===== src/rtl/id_ex_pipeline_register_if.sv =====
// Decode-to-execute boundary bus: decoded fields in, registered execute fields out,
// plus the hazard request and the load-use bubble counter.
interface id_ex_pipeline_register_if #(
    parameter int XLEN       = 32,
    parameter int REG_ADDR_W = 5
);
    logic                  stallIn;
    logic                  flush;
    logic                  idValid;
    logic [XLEN-1:0]       idPc;
    logic [XLEN-1:0]       idRs1Data;
    logic [XLEN-1:0]       idRs2Data;
    logic [XLEN-1:0]       idImm;
    logic [REG_ADDR_W-1:0] idRs1Addr;
    logic [REG_ADDR_W-1:0] idRs2Addr;
    logic [REG_ADDR_W-1:0] idRdAddr;
    logic                  idUsesRs1;
    logic                  idUsesRs2;
    logic [2:0]            idFunct3;
    logic                  idFunct7b5;
    logic                  idBranchEnable;
    logic                  idMemoryReadEnable;
    logic                  idMemoryWriteEnable;
    logic                  idRegisterWriteEnable;
    logic                  idPcAdderSrc;
    logic                  idWriteBackFromMemoryOrAlu;
    logic [1:0]            idAluSrc1;
    logic [1:0]            idAluSrc2;
    logic [2:0]            idAluOperation;

    logic [XLEN-1:0]       exPc;
    logic [XLEN-1:0]       exRs1Data;
    logic [XLEN-1:0]       exRs2Data;
    logic [XLEN-1:0]       exImm;
    logic [REG_ADDR_W-1:0] exRs1Addr;
    logic [REG_ADDR_W-1:0] exRs2Addr;
    logic [REG_ADDR_W-1:0] exRdAddr;
    logic [2:0]            exFunct3;
    logic                  exFunct7b5;
    logic                  exBranchEnable;
    logic                  exMemoryReadEnable;
    logic                  exMemoryWriteEnable;
    logic                  exRegisterWriteEnable;
    logic                  exPcAdderSrc;
    logic                  exWriteBackFromMemoryOrAlu;
    logic [1:0]            exAluSrc1;
    logic [1:0]            exAluSrc2;
    logic [2:0]            exAluOperation;
    logic                  exValid;
    logic                  hazardStall;
    logic [31:0]           bubbleCount;

    modport master (
        output stallIn, flush, idValid, idPc, idRs1Data, idRs2Data, idImm,
               idRs1Addr, idRs2Addr, idRdAddr, idUsesRs1, idUsesRs2, idFunct3, idFunct7b5,
               idBranchEnable, idMemoryReadEnable, idMemoryWriteEnable, idRegisterWriteEnable,
               idPcAdderSrc, idWriteBackFromMemoryOrAlu, idAluSrc1, idAluSrc2, idAluOperation,
        input  exPc, exRs1Data, exRs2Data, exImm, exRs1Addr, exRs2Addr, exRdAddr, exFunct3,
               exFunct7b5, exBranchEnable, exMemoryReadEnable, exMemoryWriteEnable,
               exRegisterWriteEnable, exPcAdderSrc, exWriteBackFromMemoryOrAlu, exAluSrc1,
               exAluSrc2, exAluOperation, exValid, hazardStall, bubbleCount
    );

    modport slave (
        input  stallIn, flush, idValid, idPc, idRs1Data, idRs2Data, idImm,
               idRs1Addr, idRs2Addr, idRdAddr, idUsesRs1, idUsesRs2, idFunct3, idFunct7b5,
               idBranchEnable, idMemoryReadEnable, idMemoryWriteEnable, idRegisterWriteEnable,
               idPcAdderSrc, idWriteBackFromMemoryOrAlu, idAluSrc1, idAluSrc2, idAluOperation,
        output exPc, exRs1Data, exRs2Data, exImm, exRs1Addr, exRs2Addr, exRdAddr, exFunct3,
               exFunct7b5, exBranchEnable, exMemoryReadEnable, exMemoryWriteEnable,
               exRegisterWriteEnable, exPcAdderSrc, exWriteBackFromMemoryOrAlu, exAluSrc1,
               exAluSrc2, exAluOperation, exValid, hazardStall, bubbleCount
    );
endinterface


===== src/rtl/id_ex_pipeline_register.sv =====
// ID/EX pipeline register with load-use hazard detection, flush/stall and bubble insertion.
// Optional load-use bubble counter enabled by macro ID_EX_PERF_COUNT_EN.
module id_ex_pipeline_register #(
    parameter int XLEN       = 32,
    parameter int REG_ADDR_W = 5
) (
    input logic                     clk,
    input logic                     rstN,
    id_ex_pipeline_register_if.slave bus
);
    typedef struct packed {
        logic [XLEN-1:0]       pc;
        logic [XLEN-1:0]       rs1Data;
        logic [XLEN-1:0]       rs2Data;
        logic [XLEN-1:0]       imm;
        logic [REG_ADDR_W-1:0] rs1Addr;
        logic [REG_ADDR_W-1:0] rs2Addr;
        logic [REG_ADDR_W-1:0] rdAddr;
        logic [2:0]            funct3;
        logic                  funct7b5;
        logic                  branchEnable;
        logic                  memoryReadEnable;
        logic                  memoryWriteEnable;
        logic                  registerWriteEnable;
        logic                  pcAdderSrc;
        logic                  writeBackFromMemoryOrAlu;
        logic [1:0]            aluSrc1;
        logic [1:0]            aluSrc2;
        logic [2:0]            aluOperation;
    } stage_t;

    localparam logic [REG_ADDR_W-1:0] REG_X0 = '0;

    stage_t idStage_s;
    stage_t exNext_s;
    stage_t exStage_r;
    logic   exValidNext_s;
    logic   exValid_r;
    logic   loadUse_s;

    assign idStage_s = '{
        pc:                       bus.idPc,
        rs1Data:                  bus.idRs1Data,
        rs2Data:                  bus.idRs2Data,
        imm:                      bus.idImm,
        rs1Addr:                  bus.idRs1Addr,
        rs2Addr:                  bus.idRs2Addr,
        rdAddr:                   bus.idRdAddr,
        funct3:                   bus.idFunct3,
        funct7b5:                 bus.idFunct7b5,
        branchEnable:             bus.idBranchEnable,
        memoryReadEnable:         bus.idMemoryReadEnable,
        memoryWriteEnable:        bus.idMemoryWriteEnable,
        registerWriteEnable:      bus.idRegisterWriteEnable,
        pcAdderSrc:               bus.idPcAdderSrc,
        writeBackFromMemoryOrAlu: bus.idWriteBackFromMemoryOrAlu,
        aluSrc1:                  bus.idAluSrc1,
        aluSrc2:                  bus.idAluSrc2,
        aluOperation:             bus.idAluOperation
    };

    // A load in EX whose nonzero destination feeds a source the decoded instruction reads.
    always_comb begin
        loadUse_s = exValid_r & exStage_r.memoryReadEnable & (exStage_r.rdAddr != REG_X0)
                  & bus.idValid
                  & ((bus.idUsesRs1 & (bus.idRs1Addr == exStage_r.rdAddr))
                   | (bus.idUsesRs2 & (bus.idRs2Addr == exStage_r.rdAddr)));
    end

    assign bus.hazardStall = loadUse_s & ~bus.flush;

    // Next-stage selection: flush beats stall; bubbles zero the whole bundle so X never leaks.
    always_comb begin
        exNext_s      = exStage_r;
        exValidNext_s = exValid_r;
        if (bus.flush) begin
            exNext_s      = '0;
            exValidNext_s = 1'b0;
        end else if (bus.stallIn) begin
            exNext_s      = exStage_r;
            exValidNext_s = exValid_r;
        end else if (loadUse_s || !bus.idValid) begin
            exNext_s      = '0;
            exValidNext_s = 1'b0;
        end else begin
            exNext_s      = idStage_s;
            exValidNext_s = 1'b1;
        end
    end

    // Stage register.
    always_ff @(posedge clk or negedge rstN) begin
        if (!rstN) begin
            exStage_r <= '0;
            exValid_r <= 1'b0;
        end else begin
            exStage_r <= exNext_s;
            exValid_r <= exValidNext_s;
        end
    end

`ifdef ID_EX_PERF_COUNT_EN
    logic        countBubble_s;
    logic [31:0] bubbleCount_r;

    assign countBubble_s = loadUse_s & ~bus.flush & ~bus.stallIn;

    // Saturating count of load-use bubbles only.
    always_ff @(posedge clk or negedge rstN) begin
        if (!rstN) begin
            bubbleCount_r <= 32'd0;
        end else if (countBubble_s && (bubbleCount_r != 32'hFFFF_FFFF)) begin
            bubbleCount_r <= bubbleCount_r + 32'd1;
        end else begin
            bubbleCount_r <= bubbleCount_r;
        end
    end

    assign bus.bubbleCount = bubbleCount_r;
`else
    assign bus.bubbleCount = 32'd0;
`endif

    assign bus.exPc                       = exStage_r.pc;
    assign bus.exRs1Data                  = exStage_r.rs1Data;
    assign bus.exRs2Data                  = exStage_r.rs2Data;
    assign bus.exImm                      = exStage_r.imm;
    assign bus.exRs1Addr                  = exStage_r.rs1Addr;
    assign bus.exRs2Addr                  = exStage_r.rs2Addr;
    assign bus.exRdAddr                   = exStage_r.rdAddr;
    assign bus.exFunct3                   = exStage_r.funct3;
    assign bus.exFunct7b5                 = exStage_r.funct7b5;
    assign bus.exBranchEnable             = exStage_r.branchEnable;
    assign bus.exMemoryReadEnable         = exStage_r.memoryReadEnable;
    assign bus.exMemoryWriteEnable        = exStage_r.memoryWriteEnable;
    assign bus.exRegisterWriteEnable      = exStage_r.registerWriteEnable;
    assign bus.exPcAdderSrc               = exStage_r.pcAdderSrc;
    assign bus.exWriteBackFromMemoryOrAlu = exStage_r.writeBackFromMemoryOrAlu;
    assign bus.exAluSrc1                  = exStage_r.aluSrc1;
    assign bus.exAluSrc2                  = exStage_r.aluSrc2;
    assign bus.exAluOperation             = exStage_r.aluOperation;
    assign bus.exValid                    = exValid_r;
endmodule


===== src/flat_wrapper.sv =====
// flat-port wrapper written by rule: the top's interface ports become plain ports
module id_ex_pipeline_register_flat 
#(
    parameter int XLEN       = 32,
    parameter int REG_ADDR_W = 5
)
  (clk, rstN, bus_stallIn, bus_flush, bus_idValid, bus_idPc, bus_idRs1Data, bus_idRs2Data, bus_idImm, bus_idRs1Addr, bus_idRs2Addr, bus_idRdAddr, bus_idUsesRs1, bus_idUsesRs2, bus_idFunct3, bus_idFunct7b5, bus_idBranchEnable, bus_idMemoryReadEnable, bus_idMemoryWriteEnable, bus_idRegisterWriteEnable, bus_idPcAdderSrc, bus_idWriteBackFromMemoryOrAlu, bus_idAluSrc1, bus_idAluSrc2, bus_idAluOperation, bus_exPc, bus_exRs1Data, bus_exRs2Data, bus_exImm, bus_exRs1Addr, bus_exRs2Addr, bus_exRdAddr, bus_exFunct3, bus_exFunct7b5, bus_exBranchEnable, bus_exMemoryReadEnable, bus_exMemoryWriteEnable, bus_exRegisterWriteEnable, bus_exPcAdderSrc, bus_exWriteBackFromMemoryOrAlu, bus_exAluSrc1, bus_exAluSrc2, bus_exAluOperation, bus_exValid, bus_hazardStall, bus_bubbleCount);
  id_ex_pipeline_register_if #(.XLEN(XLEN), .REG_ADDR_W(REG_ADDR_W)) bus_i ();
  input logic clk;
  input logic rstN;
  input wire logic [$bits(bus_i.stallIn)-1:0] bus_stallIn;
  input wire logic [$bits(bus_i.flush)-1:0] bus_flush;
  input wire logic [$bits(bus_i.idValid)-1:0] bus_idValid;
  input wire logic [$bits(bus_i.idPc)-1:0] bus_idPc;
  input wire logic [$bits(bus_i.idRs1Data)-1:0] bus_idRs1Data;
  input wire logic [$bits(bus_i.idRs2Data)-1:0] bus_idRs2Data;
  input wire logic [$bits(bus_i.idImm)-1:0] bus_idImm;
  input wire logic [$bits(bus_i.idRs1Addr)-1:0] bus_idRs1Addr;
  input wire logic [$bits(bus_i.idRs2Addr)-1:0] bus_idRs2Addr;
  input wire logic [$bits(bus_i.idRdAddr)-1:0] bus_idRdAddr;
  input wire logic [$bits(bus_i.idUsesRs1)-1:0] bus_idUsesRs1;
  input wire logic [$bits(bus_i.idUsesRs2)-1:0] bus_idUsesRs2;
  input wire logic [$bits(bus_i.idFunct3)-1:0] bus_idFunct3;
  input wire logic [$bits(bus_i.idFunct7b5)-1:0] bus_idFunct7b5;
  input wire logic [$bits(bus_i.idBranchEnable)-1:0] bus_idBranchEnable;
  input wire logic [$bits(bus_i.idMemoryReadEnable)-1:0] bus_idMemoryReadEnable;
  input wire logic [$bits(bus_i.idMemoryWriteEnable)-1:0] bus_idMemoryWriteEnable;
  input wire logic [$bits(bus_i.idRegisterWriteEnable)-1:0] bus_idRegisterWriteEnable;
  input wire logic [$bits(bus_i.idPcAdderSrc)-1:0] bus_idPcAdderSrc;
  input wire logic [$bits(bus_i.idWriteBackFromMemoryOrAlu)-1:0] bus_idWriteBackFromMemoryOrAlu;
  input wire logic [$bits(bus_i.idAluSrc1)-1:0] bus_idAluSrc1;
  input wire logic [$bits(bus_i.idAluSrc2)-1:0] bus_idAluSrc2;
  input wire logic [$bits(bus_i.idAluOperation)-1:0] bus_idAluOperation;
  output wire logic [$bits(bus_i.exPc)-1:0] bus_exPc;
  output wire logic [$bits(bus_i.exRs1Data)-1:0] bus_exRs1Data;
  output wire logic [$bits(bus_i.exRs2Data)-1:0] bus_exRs2Data;
  output wire logic [$bits(bus_i.exImm)-1:0] bus_exImm;
  output wire logic [$bits(bus_i.exRs1Addr)-1:0] bus_exRs1Addr;
  output wire logic [$bits(bus_i.exRs2Addr)-1:0] bus_exRs2Addr;
  output wire logic [$bits(bus_i.exRdAddr)-1:0] bus_exRdAddr;
  output wire logic [$bits(bus_i.exFunct3)-1:0] bus_exFunct3;
  output wire logic [$bits(bus_i.exFunct7b5)-1:0] bus_exFunct7b5;
  output wire logic [$bits(bus_i.exBranchEnable)-1:0] bus_exBranchEnable;
  output wire logic [$bits(bus_i.exMemoryReadEnable)-1:0] bus_exMemoryReadEnable;
  output wire logic [$bits(bus_i.exMemoryWriteEnable)-1:0] bus_exMemoryWriteEnable;
  output wire logic [$bits(bus_i.exRegisterWriteEnable)-1:0] bus_exRegisterWriteEnable;
  output wire logic [$bits(bus_i.exPcAdderSrc)-1:0] bus_exPcAdderSrc;
  output wire logic [$bits(bus_i.exWriteBackFromMemoryOrAlu)-1:0] bus_exWriteBackFromMemoryOrAlu;
  output wire logic [$bits(bus_i.exAluSrc1)-1:0] bus_exAluSrc1;
  output wire logic [$bits(bus_i.exAluSrc2)-1:0] bus_exAluSrc2;
  output wire logic [$bits(bus_i.exAluOperation)-1:0] bus_exAluOperation;
  output wire logic [$bits(bus_i.exValid)-1:0] bus_exValid;
  output wire logic [$bits(bus_i.hazardStall)-1:0] bus_hazardStall;
  output wire logic [$bits(bus_i.bubbleCount)-1:0] bus_bubbleCount;
  assign bus_i.stallIn = bus_stallIn;
  assign bus_i.flush = bus_flush;
  assign bus_i.idValid = bus_idValid;
  assign bus_i.idPc = bus_idPc;
  assign bus_i.idRs1Data = bus_idRs1Data;
  assign bus_i.idRs2Data = bus_idRs2Data;
  assign bus_i.idImm = bus_idImm;
  assign bus_i.idRs1Addr = bus_idRs1Addr;
  assign bus_i.idRs2Addr = bus_idRs2Addr;
  assign bus_i.idRdAddr = bus_idRdAddr;
  assign bus_i.idUsesRs1 = bus_idUsesRs1;
  assign bus_i.idUsesRs2 = bus_idUsesRs2;
  assign bus_i.idFunct3 = bus_idFunct3;
  assign bus_i.idFunct7b5 = bus_idFunct7b5;
  assign bus_i.idBranchEnable = bus_idBranchEnable;
  assign bus_i.idMemoryReadEnable = bus_idMemoryReadEnable;
  assign bus_i.idMemoryWriteEnable = bus_idMemoryWriteEnable;
  assign bus_i.idRegisterWriteEnable = bus_idRegisterWriteEnable;
  assign bus_i.idPcAdderSrc = bus_idPcAdderSrc;
  assign bus_i.idWriteBackFromMemoryOrAlu = bus_idWriteBackFromMemoryOrAlu;
  assign bus_i.idAluSrc1 = bus_idAluSrc1;
  assign bus_i.idAluSrc2 = bus_idAluSrc2;
  assign bus_i.idAluOperation = bus_idAluOperation;
  assign bus_exPc = bus_i.exPc;
  assign bus_exRs1Data = bus_i.exRs1Data;
  assign bus_exRs2Data = bus_i.exRs2Data;
  assign bus_exImm = bus_i.exImm;
  assign bus_exRs1Addr = bus_i.exRs1Addr;
  assign bus_exRs2Addr = bus_i.exRs2Addr;
  assign bus_exRdAddr = bus_i.exRdAddr;
  assign bus_exFunct3 = bus_i.exFunct3;
  assign bus_exFunct7b5 = bus_i.exFunct7b5;
  assign bus_exBranchEnable = bus_i.exBranchEnable;
  assign bus_exMemoryReadEnable = bus_i.exMemoryReadEnable;
  assign bus_exMemoryWriteEnable = bus_i.exMemoryWriteEnable;
  assign bus_exRegisterWriteEnable = bus_i.exRegisterWriteEnable;
  assign bus_exPcAdderSrc = bus_i.exPcAdderSrc;
  assign bus_exWriteBackFromMemoryOrAlu = bus_i.exWriteBackFromMemoryOrAlu;
  assign bus_exAluSrc1 = bus_i.exAluSrc1;
  assign bus_exAluSrc2 = bus_i.exAluSrc2;
  assign bus_exAluOperation = bus_i.exAluOperation;
  assign bus_exValid = bus_i.exValid;
  assign bus_hazardStall = bus_i.hazardStall;
  assign bus_bubbleCount = bus_i.bubbleCount;
  id_ex_pipeline_register #(.XLEN(XLEN), .REG_ADDR_W(REG_ADDR_W)) u_core (.clk(clk), .rstN(rstN), .bus(bus_i));
endmodule

===== config.mk =====
export PLATFORM = asap7
export DESIGN_NAME = id_ex_pipeline_register_flat
export DESIGN_NICKNAME = d
export VERILOG_FILES = /design/src/rtl/id_ex_pipeline_register_if.sv /design/src/rtl/id_ex_pipeline_register.sv /design/src/flat_wrapper.sv
export SDC_FILE = /design/constraint.sdc
export NUM_CORES = 1
export LEC_CHECK = 0
export ABC_AREA = 0
export BUFFER_PORTS_ARGS = -buffer_cell BUFx2_ASAP7_75t_R
export CELL_PAD_IN_SITES_DETAIL_PLACEMENT = 0
export CELL_PAD_IN_SITES_GLOBAL_PLACEMENT = 1
export CORE_ASPECT_RATIO = 0.7
export CORE_MARGIN = 2.5
export CORE_UTILIZATION = 36
export CORNER = TC
export CTS_CLUSTER_SIZE = 30
export DETAILED_ROUTE_END_ITERATION = 8
export HOLD_SLACK_MARGIN = 5.0
export PLACE_DENSITY = 0.83
export SLEW_MARGIN = 10
export SYNTH_ARGS = -nofsm -noshare
export SYNTH_HDL_FRONTEND = slang
export SYNTH_SLANG_ARGS = --single-unit

===== constraint.sdc =====
# times in ps, capacitances in fF
create_clock -name clk -period 270 [get_ports clk]
set_input_delay 27 -clock clk [delete_from_list [all_inputs] [get_ports clk]]
set_output_delay 27 -clock clk [all_outputs]
set_load 10 [all_outputs]

==> results.toml, run 1 <==
[run_status]
status = "complete, but fails checks"
violated_checks = "negative setup slack"

[finish]
final_net_count = 1945
syn2layout_area_growth_pct = 53.74
stdcell_count = 1907
drive_above_1_share_pct = 47.79
fin_util_pct = 56.21
antenna_cells_inserted = 0

[sta]
final-max-slew-violation-count = 0
final.setup_skew_ps = 6.141
post-route-worst-setup-slack_ps = -67.96
min_clock_period_post_route_ps = 338.0
maxSlewHeadroom_pct = 50.49
grt_setup_unrepaired = "true"
tightestPinTransition_ps = 158.4
fin_crit_sh_pct = 125.2
fmax_ghz = 2.959
timing.final.hold_violations = 0
finalSetupViolCount = 161

[floorplan]
placementRows = 58
floorplan.io_pins = 361
initial_utilization_pct = 36.56
die_h_um = 20.87
floorplan.die.width_um = 27.67
total_die_area_sq_um = 577.6
core-area_sq_um = 354.3

[worst_setup_path]
end_kind = "output port"
cpMostUsedCell = "BUFx6f_ASAP7_75t_R"
setup.worst_path.class = "reg -> out"
critPathLaunch = "u_core.bus.exRdAddr[3]$_DFFE_PN0P_"
timing.critical_path.fanout_max = 3
crit_chain = "BUFx3 -> XOR2x2 -> AND4x1 -> AOI22x1 -> BUFx6f -> NOR3x2 -> BUFx6f"
cp_slowest_stage_delay_ps = 66
critical-path-slowest-cell = "DFFASRHQNx1_ASAP7_75t_R"
cp_data_required_time_ps = 243
crit_arrival_ps = 311
start_kind = "register"
rr_startpoint = "u_core.bus.exRdAddr[3]$_DFFE_PN0P_"

[routing]
initialDrtViolationCount = 358
post_drt_via_cell_ratio = 7.084
route.vias.total = 13510
remaining_drc_errors = 0
dr_pass1_iterations = 4
drt_total_wl_um = 4942
wl_per_cell_um = 2.592
drtAntennaViolNets = 0

[power]
reported_leakage_power_uw = 0.1742
internal_power_uw = 1296
power.share.sequential_pct = 26.2
cellPowerDensity_mw_per_mm2 = 10440
clock_power_share_pct = 40.2
power_switching_share_pct = 37.66
ir_worst_vdd_mv = 5.651
share_comb_of_total_power_pct = 33.6
power.net_switching_uw = 782.9

[clocking]
numClockSinks = 161
numCtsBuffers = 17
clkLatencyLatePin_ps = 79
ctsRootBufferMaster = "BUFx8_ASAP7_75t_R"
worst_setup_hold_path_clk_slew_ps = 15
clk_path_buf_depth = 2
htree_levels = 4
clock_tree_from_tritoncts = "built"

[synthesis]
syn_area_sq_um = 129.6
synth_cells = 964
yosysWarnings = 1
yosys.cell_types.count = 20
syn-mean-instance-area_sq_um = 0.1344
synth_seq_cells = 161
synth_sequential_area_ratio_pct = 47.11

[grt]
global_route_wire_length_before_repair_um = 7157
grt_pass1_vias = 12151
grt_total_ovfl = 0
grt_start_max_net_pins = 161
grt.total_usage_pct = 9.870

[min_path]
hold_path_class = "in -> reg"
hold_path.startpoint = "bus_idRs2Data[2]"

[placement]
globalplace.congestion = 0.5540
post-place-ws_ps = -11.60
placed_cells = 1514
dp_hpwl_um = 3231
io_buffers = 328

[job]
timing.max_cap.violations = 0
Yosys cell counts:
| master | instances | share of area [%] |
|---|---|---|
| AO21x2_ASAP7_75t_R | 69 | 5.4 |
| AND5x1_ASAP7_75t_R | 1 | 0.090 |
| BUFx12f_ASAP7_75t_R | 1 | 0.20 |
| OR4x2_ASAP7_75t_R | 1 | 0.090 |
| BUFx2_ASAP7_75t_R | 123 | 6.9 |
| XOR2x2_ASAP7_75t_R | 10 | 1.2 |
| NOR2x1_ASAP7_75t_R | 1 | 0.068 |
| INVx1_ASAP7_75t_R | 163 | 5.5 |
| AND4x1_ASAP7_75t_R | 2 | 0.16 |
| DFFASRHQNx1_ASAP7_75t_R | 161 | 47 |
| BUFx6f_ASAP7_75t_R | 8 | 0.90 |
| TIELOx1_ASAP7_75t_R | 1 | 0.034 |
| BUFx3_ASAP7_75t_R | 3 | 0.20 |
| AND2x2_ASAP7_75t_R | 4 | 0.27 |
| AND3x1_ASAP7_75t_R | 160 | 11 |
| NOR3x1_ASAP7_75t_R | 1 | 0.12 |
| AOI22x1_ASAP7_75t_R | 1 | 0.11 |
| AO32x1_ASAP7_75t_R | 161 | 14 |
| AO21x1_ASAP7_75t_R | 92 | 6.2 |
| TIEHIx1_ASAP7_75t_R | 1 | 0.034 |
per-layer routing:
layer  up-vias  GRT usage [%]  wire, um
M1        4853              -         -
M2        7027          19.90      1478
M3        1364          19.49      2335
M4         264          5.287       811
M5           2          3.756       314
M6           0              0         3
M7           -              0         0
sequential cells by signal (all words and copies together), names as in the netlist:
signal / flops
u_core.bus.exRs2Data: 32
u_core.bus.exFunct7b5: 1
u_core.bus.exRs1Addr: 5
u_core.bus.exValid: 1
u_core.bus.exWriteBackFromMemoryOrAlu: 1
u_core.bus.exPc: 32
u_core.bus.exRegisterWriteEnable: 1
u_core.bus.exRdAddr: 5
u_core.bus.exMemoryWriteEnable: 1
u_core.bus.exBranchEnable: 1
u_core.bus.exAluOperation: 3
u_core.bus.exMemoryReadEnable: 1
u_core.bus.exAluSrc1: 2
u_core.bus.exRs1Data: 32
u_core.bus.exAluSrc2: 2
u_core.bus.exImm: 32
u_core.bus.exFunct3: 3
u_core.bus.exRs2Addr: 5
u_core.bus.exPcAdderSrc: 1
path summary, 6_finish.rpt:
path | endpoint | slack (ps) | cells past startpoint
max in group asynchronous | u_core.bus.exValid$_DFFE_PN0P_ | 181 | 4
setup / recovery | bus_hazardStall | -68 | 7
min in group asynchronous | u_core.bus.exPc[14]$_DFFE_PN0P_ | 12 | 4
setup reg to reg | u_core.bus.exImm[25]$_DFFE_PN0P_ | -39 | 8
hold reg to reg | u_core.bus.exPc[26]$_DFFE_PN0P_ | 85 | 3
hold / removal | u_core.bus.exRs2Data[2]$_DFFE_PN0P_ | 8 | 4
area by class of cell:
cell class                      count  area (sq um)
Sequential cell                   161         61.03
Tap cell                          116         3.383
Fill cell                        1760         155.1
Multi-Input combinational cell    503         50.78
Clock inverter                      9        0.8602
Timing Repair Buffer              739         61.24
Inverter                          163         7.130
Tie cell                          193         8.442
Clock buffer                       23         6.313
power by group through the flow:
stage	clock [uW]	combinational (uW)	sequential, uW
floorplan	0	434	553
global placement	0	587	554
detailed placement	0	588	554
CTS	844	688	545
global route	864	722	546
finish	837	698	545
cells in the final DEF, fill, tap and decap left out, types with 4 or more instances in the layout:
master	synthesis	routed
XOR2x2_ASAP7_75t_R	10	10
BUFx16f_ASAP7_75t_R	0	16
AO21x1_ASAP7_75t_R	92	92
BUFx12f_ASAP7_75t_R	1	19
BUFx2_ASAP7_75t_R	123	659
AO21x2_ASAP7_75t_R	69	69
INVx1_ASAP7_75t_R	163	163
AND2x2_ASAP7_75t_R	4	4
BUFx8_ASAP7_75t_R	0	4
AND3x1_ASAP7_75t_R	160	160
TIELOx1_ASAP7_75t_R	1	32
BUFx6f_ASAP7_75t_R	8	35
DFFASRHQNx1_ASAP7_75t_R	161	161
TIEHIx1_ASAP7_75t_R	1	161
BUFx3_ASAP7_75t_R	3	20
AO32x1_ASAP7_75t_R	161	161
timing repair:
item | CTS | global route
setup buffers | 10 | 1
hold buffers | 315 | 17
gates resized for setup | 70 | 7
endpoints found under the setup margin | 155 | 162
gates cloned | 16 | 1
endpoints found under the hold margin | 189 | 13
pin swaps | 65 | 2
cell families (layout without fill, tap and decap cells):
family	count (synthesis)	in the layout	share of synthesized area [%]
other	2	193	0.06752
DFF	161	161	47.11
AOI/OAI and AO/OA	323	323	26.25
buffers and inverters	298	934	13.73
xor gates and xnor gates	10	10	1.238
and+or+nand+nor	170	170	11.60
metrics by stage:
step                hold WS [ps]  power [uW]  TNS, ps  instance area, sq um
global route               4.953        2132    -4806                 199.2
finish                     8.371        2079    -3233                 199.2
global placement           49.15        1141   -128.4                 161.1
floorplan                  5.837       987.8        0                 138.2
CTS                       -14.57        2077    -3298                 197.1
detailed placement         48.96        1143   -234.7                 161.1
worst max-delay path: cells and delay by family (launching register included):
kind | cells | cell delay (ps)
simple gates | 2 | 45
flops | 1 | 66
xor+xnor | 1 | 31
buf+inv | 3 | 71
compound gates | 1 | 16
(Power assumes the default switching activity.)
==> run 2, diff against run 1 <==
--- a/config.mk
+++ b/config.mk
@@ -10,14 +10,13 @@
 export CELL_PAD_IN_SITES_DETAIL_PLACEMENT = 0
 export CELL_PAD_IN_SITES_GLOBAL_PLACEMENT = 1
 export CORE_ASPECT_RATIO = 0.7
-export CORE_MARGIN = 2.5
 export CORE_UTILIZATION = 36
 export CORNER = TC
 export CTS_CLUSTER_SIZE = 30
 export DETAILED_ROUTE_END_ITERATION = 8
 export HOLD_SLACK_MARGIN = 5.0
 export PLACE_DENSITY = 0.83
-export SLEW_MARGIN = 10
+export SLEW_MARGIN = 20
 export SYNTH_ARGS = -nofsm -noshare
 export SYNTH_HDL_FRONTEND = slang
 export SYNTH_SLANG_ARGS = --single-unit
==> results.toml, run 2 (synthesis gave the netlist of run 1 again) <==
[power]
reported_leakage_power_uw = 0.1774
ir_worst_vdd_mv = 5.762
power.share.sequential_pct = 26.7
clock_power_share_pct = 39.5
p_total_uw = 2036
power_switching_share_pct = 38.88
cellPowerDensity_mw_per_mm2 = 10230
share_comb_of_total_power_pct = 33.8
power.net_switching_uw = 791.4
internal_power_uw = 1244

[clocking]
worst_setup_hold_path_clk_slew_ps = 13
ctsRootBufferMaster = "BUFx8_ASAP7_75t_R"
numCtsBuffers = 17
clock_tree_from_tritoncts = "built"
clk_path_buf_depth = 2
numClockSinks = 161
htree_levels = 4
clkLatencyLatePin_ps = 79

[routing]
drtAntennaViolNets = 0
wl_per_cell_um = 2.353
dr_pass1_iterations = 4
remaining_drc_errors = 0
route.vias.total = 13495
drt_total_wl_um = 4440
post_drt_via_cell_ratio = 7.152
initialDrtViolationCount = 399

[worst_setup_path]
cp_data_required_time_ps = 243
setup.worst_path.class = "reg -> out"
critical-path-slowest-cell = "DFFASRHQNx1_ASAP7_75t_R"
end_kind = "output port"
cp_slowest_stage_delay_ps = 60
start_kind = "register"
timing.critical_path.fanout_max = 3
cpMostUsedCell = "BUFx6f_ASAP7_75t_R"
crit_chain = "BUFx3 -> XOR2x2 -> AND4x1 -> AOI22x1 -> BUFx6f -> NOR3x2 -> BUFx6f"
crit_arrival_ps = 313

[run_status]
violated_checks = "negative setup slack"
status = "complete, but fails checks"

[finish]
drive_above_1_share_pct = 47.20
antenna_cells_inserted = 0
syn2layout_area_growth_pct = 53.63
fin_util_pct = 56.18
stdcell_count = 1887
layout.cell_area.non_filler_sq_um = 199.0
mostFrequentLayoutCell = "BUFx2_ASAP7_75t_R"
most-common-layout-cells = "BUFx2_ASAP7_75t_R, INVx1_ASAP7_75t_R, AO32x1_ASAP7_75t_R, DFFASRHQNx1_ASAP7_75t_R, TIEHIx1_ASAP7_75t_R"
final_net_count = 1926

[sta]
maxSlewHeadroom_pct = 12.89
post-route-worst-setup-slack_ps = -69.56
fmax_ghz = 2.945
min_clock_period_post_route_ps = 339.6
timing.final.hold_violations = 0
final.setup_skew_ps = 5.932
final-max-slew-violation-count = 0
fin_crit_sh_pct = 125.8
grt_setup_unrepaired = "true"
tightestPinTransition_ps = 278.8
finalSetupViolCount = 162
setup-tns-final_ps = -4818

[floorplan]
floorplan.die.width_um = 24.67
floorplan.io_pins = 361
placementRows = 58
core-area_sq_um = 354.3
initial_utilization_pct = 36.56
die_h_um = 17.87
total_die_area_sq_um = 441.0

[grt]
grt_start_max_net_pins = 161
global_route_wire_length_before_repair_um = 6553
grt_total_ovfl = 0
grt_pass1_vias = 12246
grt.total_usage_pct = 11.50

[job]
timing.max_cap.violations = 0

[placement]
globalplace.congestion = 0.5584
placed_cells = 1494
dp_hpwl_um = 2552
io_buffers = 328
post_dp_cell_area_sq_um = 159.2

[min_path]
hold_path_class = "in -> reg"
[run 2: changes by cell type in the layout (fill, tap and decap cells not counted), moves of 2 or more]
cell,delta
BUFx3_ASAP7_75t_R,-6
BUFx2_ASAP7_75t_R,-8
INVx5_ASAP7_75t_R,-2
BUFx6f_ASAP7_75t_R,-19
BUFx4f_ASAP7_75t_R,-2
INVx4_ASAP7_75t_R,+2
BUFx8_ASAP7_75t_R,-3
BUFx12f_ASAP7_75t_R,+12
[run 2: critical path: cells and delay by family, from the launching register on]
family / cells / cell delay (ps)
buffers and inverters: 3 / 73
and+or+nand+nor: 2 / 48
DFF: 1 / 60
xor gates and xnor gates: 1 / 33
AOI/OAI and AO/OA: 1 / 16
[run 2: cell type report]
| type | instances | area (sq um) |
|---|---|---|
| well taps | 116 | 3.383 |
| tie cells | 193 | 8.442 |
| fillers | 1766 | 155.3 |
| clock inverters | 13 | 1.691 |
| multi-input cells | 503 | 50.78 |
| flip-flops and latches | 161 | 61.03 |
| repair buffers | 720 | 61.08 |
| inverters | 163 | 7.130 |
| clock buffers | 18 | 5.511 |
[run 2: worst paths after layout]
kind | start | endpoint | slack [ps] | depth (start not counted)
worst max-delay path | u_core.bus.exRdAddr[2]$_DFFE_PN0P_ | bus_hazardStall | -70 | 7
worst min-delay path | bus_flush | u_core.bus.exValid$_DFFE_PN0P_ | 7 | 4
worst max register to register | u_core.bus.exRdAddr[2]$_DFFE_PN0P_ | u_core.bus.exRs2Addr[3]$_DFFE_PN0P_ | -45 | 10
worst min register to register | u_core.bus.exPc[19]$_DFFE_PN0P_ | u_core.bus.exPc[19]$_DFFE_PN0P_ | 85 | 3
max in group asynchronous | rstN | u_core.bus.exAluSrc1[0]$_DFFE_PN0P_ | 175 | 4
min in group asynchronous | rstN | u_core.bus.exRs2Data[13]$_DFFE_PN0P_ | 11 | 4
[run 2: what timing repair did]
action	in CTS	in global routing
setup buffers	7	2
gates cloned	14	13
hold buffers	311	15
resized for setup	56	39
pin swaps	41	29
hold endpoints to repair	195	10
setup endpoints to repair	83	162
[run 2: power by group through the flow]
| stage | clock (uW) | sequential (uW) | combinational [uW] |
|---|---|---|---|
| global route | 834 | 546 | 709 |
| CTS | 812 | 544 | 671 |
| global placement | 0 | 554 | 579 |
| finish | 804 | 544 | 687 |
| floorplan | 0 | 553 | 434 |
| detailed placement | 0 | 554 | 580 |
[run 2: stage by stage]
stage | setup slack, ps | hold WS, ps
detailed placement | -12.28 | 44.38
floorplan | 0.006994 | 5.837
global route | -81.88 | 5.117
global placement | -6.364 | 45.08
CTS | -76.60 | -15.02
finish | -69.56 | 7.078
[run 2: per-layer routing]
layer	vias up	share of wire (%)	wire (um)	GRT usage, %
M1	4814	-	-	-
M5	0	4.5	201	3.181
M6	0	0	0	0
M3	1384	47	2104	22.34
M2	7028	32	1440	26.39
M7	-	0	0	0
M4	269	16	692	4.724
==> run 3, diff against run 2 <==
--- a/config.mk
+++ b/config.mk
@@ -9,7 +9,7 @@
 export BUFFER_PORTS_ARGS = -buffer_cell BUFx2_ASAP7_75t_R
 export CELL_PAD_IN_SITES_DETAIL_PLACEMENT = 0
 export CELL_PAD_IN_SITES_GLOBAL_PLACEMENT = 1
-export CORE_ASPECT_RATIO = 0.7
+export CORE_ASPECT_RATIO = 2
 export CORE_UTILIZATION = 36
 export CORNER = TC
 export CTS_CLUSTER_SIZE = 30
@@ -20,3 +20,4 @@
 export SYNTH_ARGS = -nofsm -noshare
 export SYNTH_HDL_FRONTEND = slang
 export SYNTH_SLANG_ARGS = --single-unit
+export TNS_END_PERCENT = 10
==> results.toml, run 3 (synthesis gave the netlist of run 1 again) <==
[finish]
most-common-layout-cells = "BUFx2_ASAP7_75t_R, INVx1_ASAP7_75t_R, AO32x1_ASAP7_75t_R, DFFASRHQNx1_ASAP7_75t_R, TIEHIx1_ASAP7_75t_R"
final_net_count = 1919
stdcell_count = 1962
fillers = 1746
drive_above_1_share_pct = 47.00
mostFrequentLayoutCell = "BUFx2_ASAP7_75t_R"
fin_util_pct = 55.61
antenna_cells_inserted = 0
syn2layout_area_growth_pct = 53.03
layout.cell_area.non_filler_sq_um = 198.3

[sta]
setup-tns-final_ps = -4130
min_clock_period_post_route_ps = 336.9
final-max-slew-violation-count = 0
fin_crit_sh_pct = 124.8
post-route-worst-setup-slack_ps = -66.88
maxSlewHeadroom_pct = 25.58
grt_setup_unrepaired = "true"
finalSetupViolCount = 162
timing.final.hold_violations = 0
fmax_ghz = 2.968
final.setup_skew_ps = 6.867
tightestPinTransition_ps = 238.2

[worst_setup_path]
critical-path-slowest-cell = "DFFASRHQNx1_ASAP7_75t_R"
cp_slowest_stage_delay_ps = 67
crit_chain = "AND5x1 -> OR4x2 -> BUFx12f -> NOR3x2 -> BUFx6f"
end_kind = "output port"
crit_arrival_ps = 310
setup.worst_path.class = "reg -> out"
start_kind = "register"
cp_data_required_time_ps = 243
timing.critical_path.fanout_max = 26

[placement]
dp_hpwl_um = 2543
globalplace.congestion = 0.5699
placed_cells = 1574
post_dp_cell_area_sq_um = 160.8
io_buffers = 328
post-place-ws_ps = -2.787

[floorplan]
die_h_um = 28.83
floorplan.io_pins = 361
initial_utilization_pct = 36.34
total_die_area_sq_um = 444.4
core-area_sq_um = 356.5
placementRows = 99
floorplan.die.width_um = 15.41

[routing]
dr_wl_m3_um = 1858
drt_total_wl_um = 4232
route.vias.total = 13391
remaining_drc_errors = 0
wirelength_m2_um = 1461
dr_pass1_iterations = 4
drtAntennaViolNets = 0
wl_per_cell_um = 2.157
m4RoutedLength_um = 820
post_drt_via_cell_ratio = 6.825
initialDrtViolationCount = 433

[clocking]
numClockSinks = 161
clock_tree_from_tritoncts = "built"
numCtsBuffers = 17
worst_setup_hold_path_clk_slew_ps = 14
ctsRootBufferMaster = "BUFx8_ASAP7_75t_R"
clkLatencyLatePin_ps = 80
clk_path_buf_depth = 2
htree_levels = 4

[power]
reported_leakage_power_uw = 0.1675
ir_worst_vdd_mv = 4.841
cellPowerDensity_mw_per_mm2 = 10320

[grt]
grt.total_usage_pct = 10.94
grt_total_ovfl = 0
global_route_wire_length_before_repair_um = 6359
grt_pass1_vias = 11795
grt_start_max_net_pins = 161

[min_path]
hold_path_class = "in -> reg"

[job]
timing.max_cap.violations = 0

[run_status]
status = "complete, but fails checks"
violated_checks = "negative setup slack"
## run 3: changes by cell type in the layout (fill, tap and decap cells not counted), moves of 2 or more
cell                 change
BUFx12f_ASAP7_75t_R     -15
BUFx6f_ASAP7_75t_R       +8
BUFx2_ASAP7_75t_R        +5
BUFx10_ASAP7_75t_R       +4
INVx6_ASAP7_75t_R        -3
BUFx24_ASAP7_75t_R       -2
BUFx3_ASAP7_75t_R        -2
INVx4_ASAP7_75t_R        -2
## run 3: path summary, 6_finish.rpt
kind / slack (ps) / endpoint / cells past startpoint / start
setup / recovery: -67 / bus_hazardStall / 5 / u_core.bus.exRdAddr[4]$_DFFE_PN0P_
hold / removal: 7 / u_core.bus.exRdAddr[2]$_DFFE_PN0P_ / 4 / bus_idRdAddr[2]
setup reg to reg: -39 / u_core.bus.exImm[15]$_DFFE_PN0P_ / 10 / u_core.bus.exRdAddr[2]$_DFFE_PN0P_
hold reg to reg: 85 / u_core.bus.exPc[16]$_DFFE_PN0P_ / 3 / u_core.bus.exPc[16]$_DFFE_PN0P_
max in group asynchronous: 175 / u_core.bus.exRs2Data[11]$_DFFE_PN0P_ / 5 / rstN
min in group asynchronous: 8 / u_core.bus.exRs2Data[3]$_DFFE_PN0P_ / 4 / rstN
## run 3: final cells by class
cell class	instances	area [sq um]	area share, %
clock buffers	25	6.517	3.287
clock inverters	6	0.5249	0.2647
inverters	163	7.130	3.596
multi-input cells	503	50.78	25.61
flip-flops and latches	161	61.03	30.78
well taps	198	5.774	2.912
tie cells	193	8.442	4.258
repair buffers	713	58.06	29.28
## run 3: critical path: cells and delay by family (launching register included)
kind          cells  cell delay (ps)
simple gates      3              105
flops             1               67
buf+inv           2               53
## run 3: timing repair
item                                    CTS  global route
hold buffers                            324             4
hold endpoints to repair                212             4
cloned                                    5             8
endpoints found under the setup margin  111           162
setup buffers                             6            10
pin swaps                                39            73
resized for setup                        39            31
## run 3: power breakdown
group / internal (uW) / switching, uW / total (uW)
clock network: 513 / 309 / 822
logic: 249 / 431 / 680
registers: 530 / 15.1 / 545
total: 1290 / 755 / 2050
## run 3: routing by layer
| layer | share of wire, % | global-route usage [%] |
|---|---|---|
| M2 | 35 | 26.74 |
| M3 | 44 | 19.20 |
| M4 | 19 | 5.993 |
| M5 | 2.2 | 2.389 |
| M6 | 0 | 0 |
| M7 | 0 | 0 |
## run 3: per-stage QoR
step	total power [uW]	hold WS (ps)
after floorplan	987.8	5.837
after global placement	1126	58.02
after detailed placement	1130	60.62
after CTS	2038	4.979
after global routing	2098	5.049
final	2046	7.324
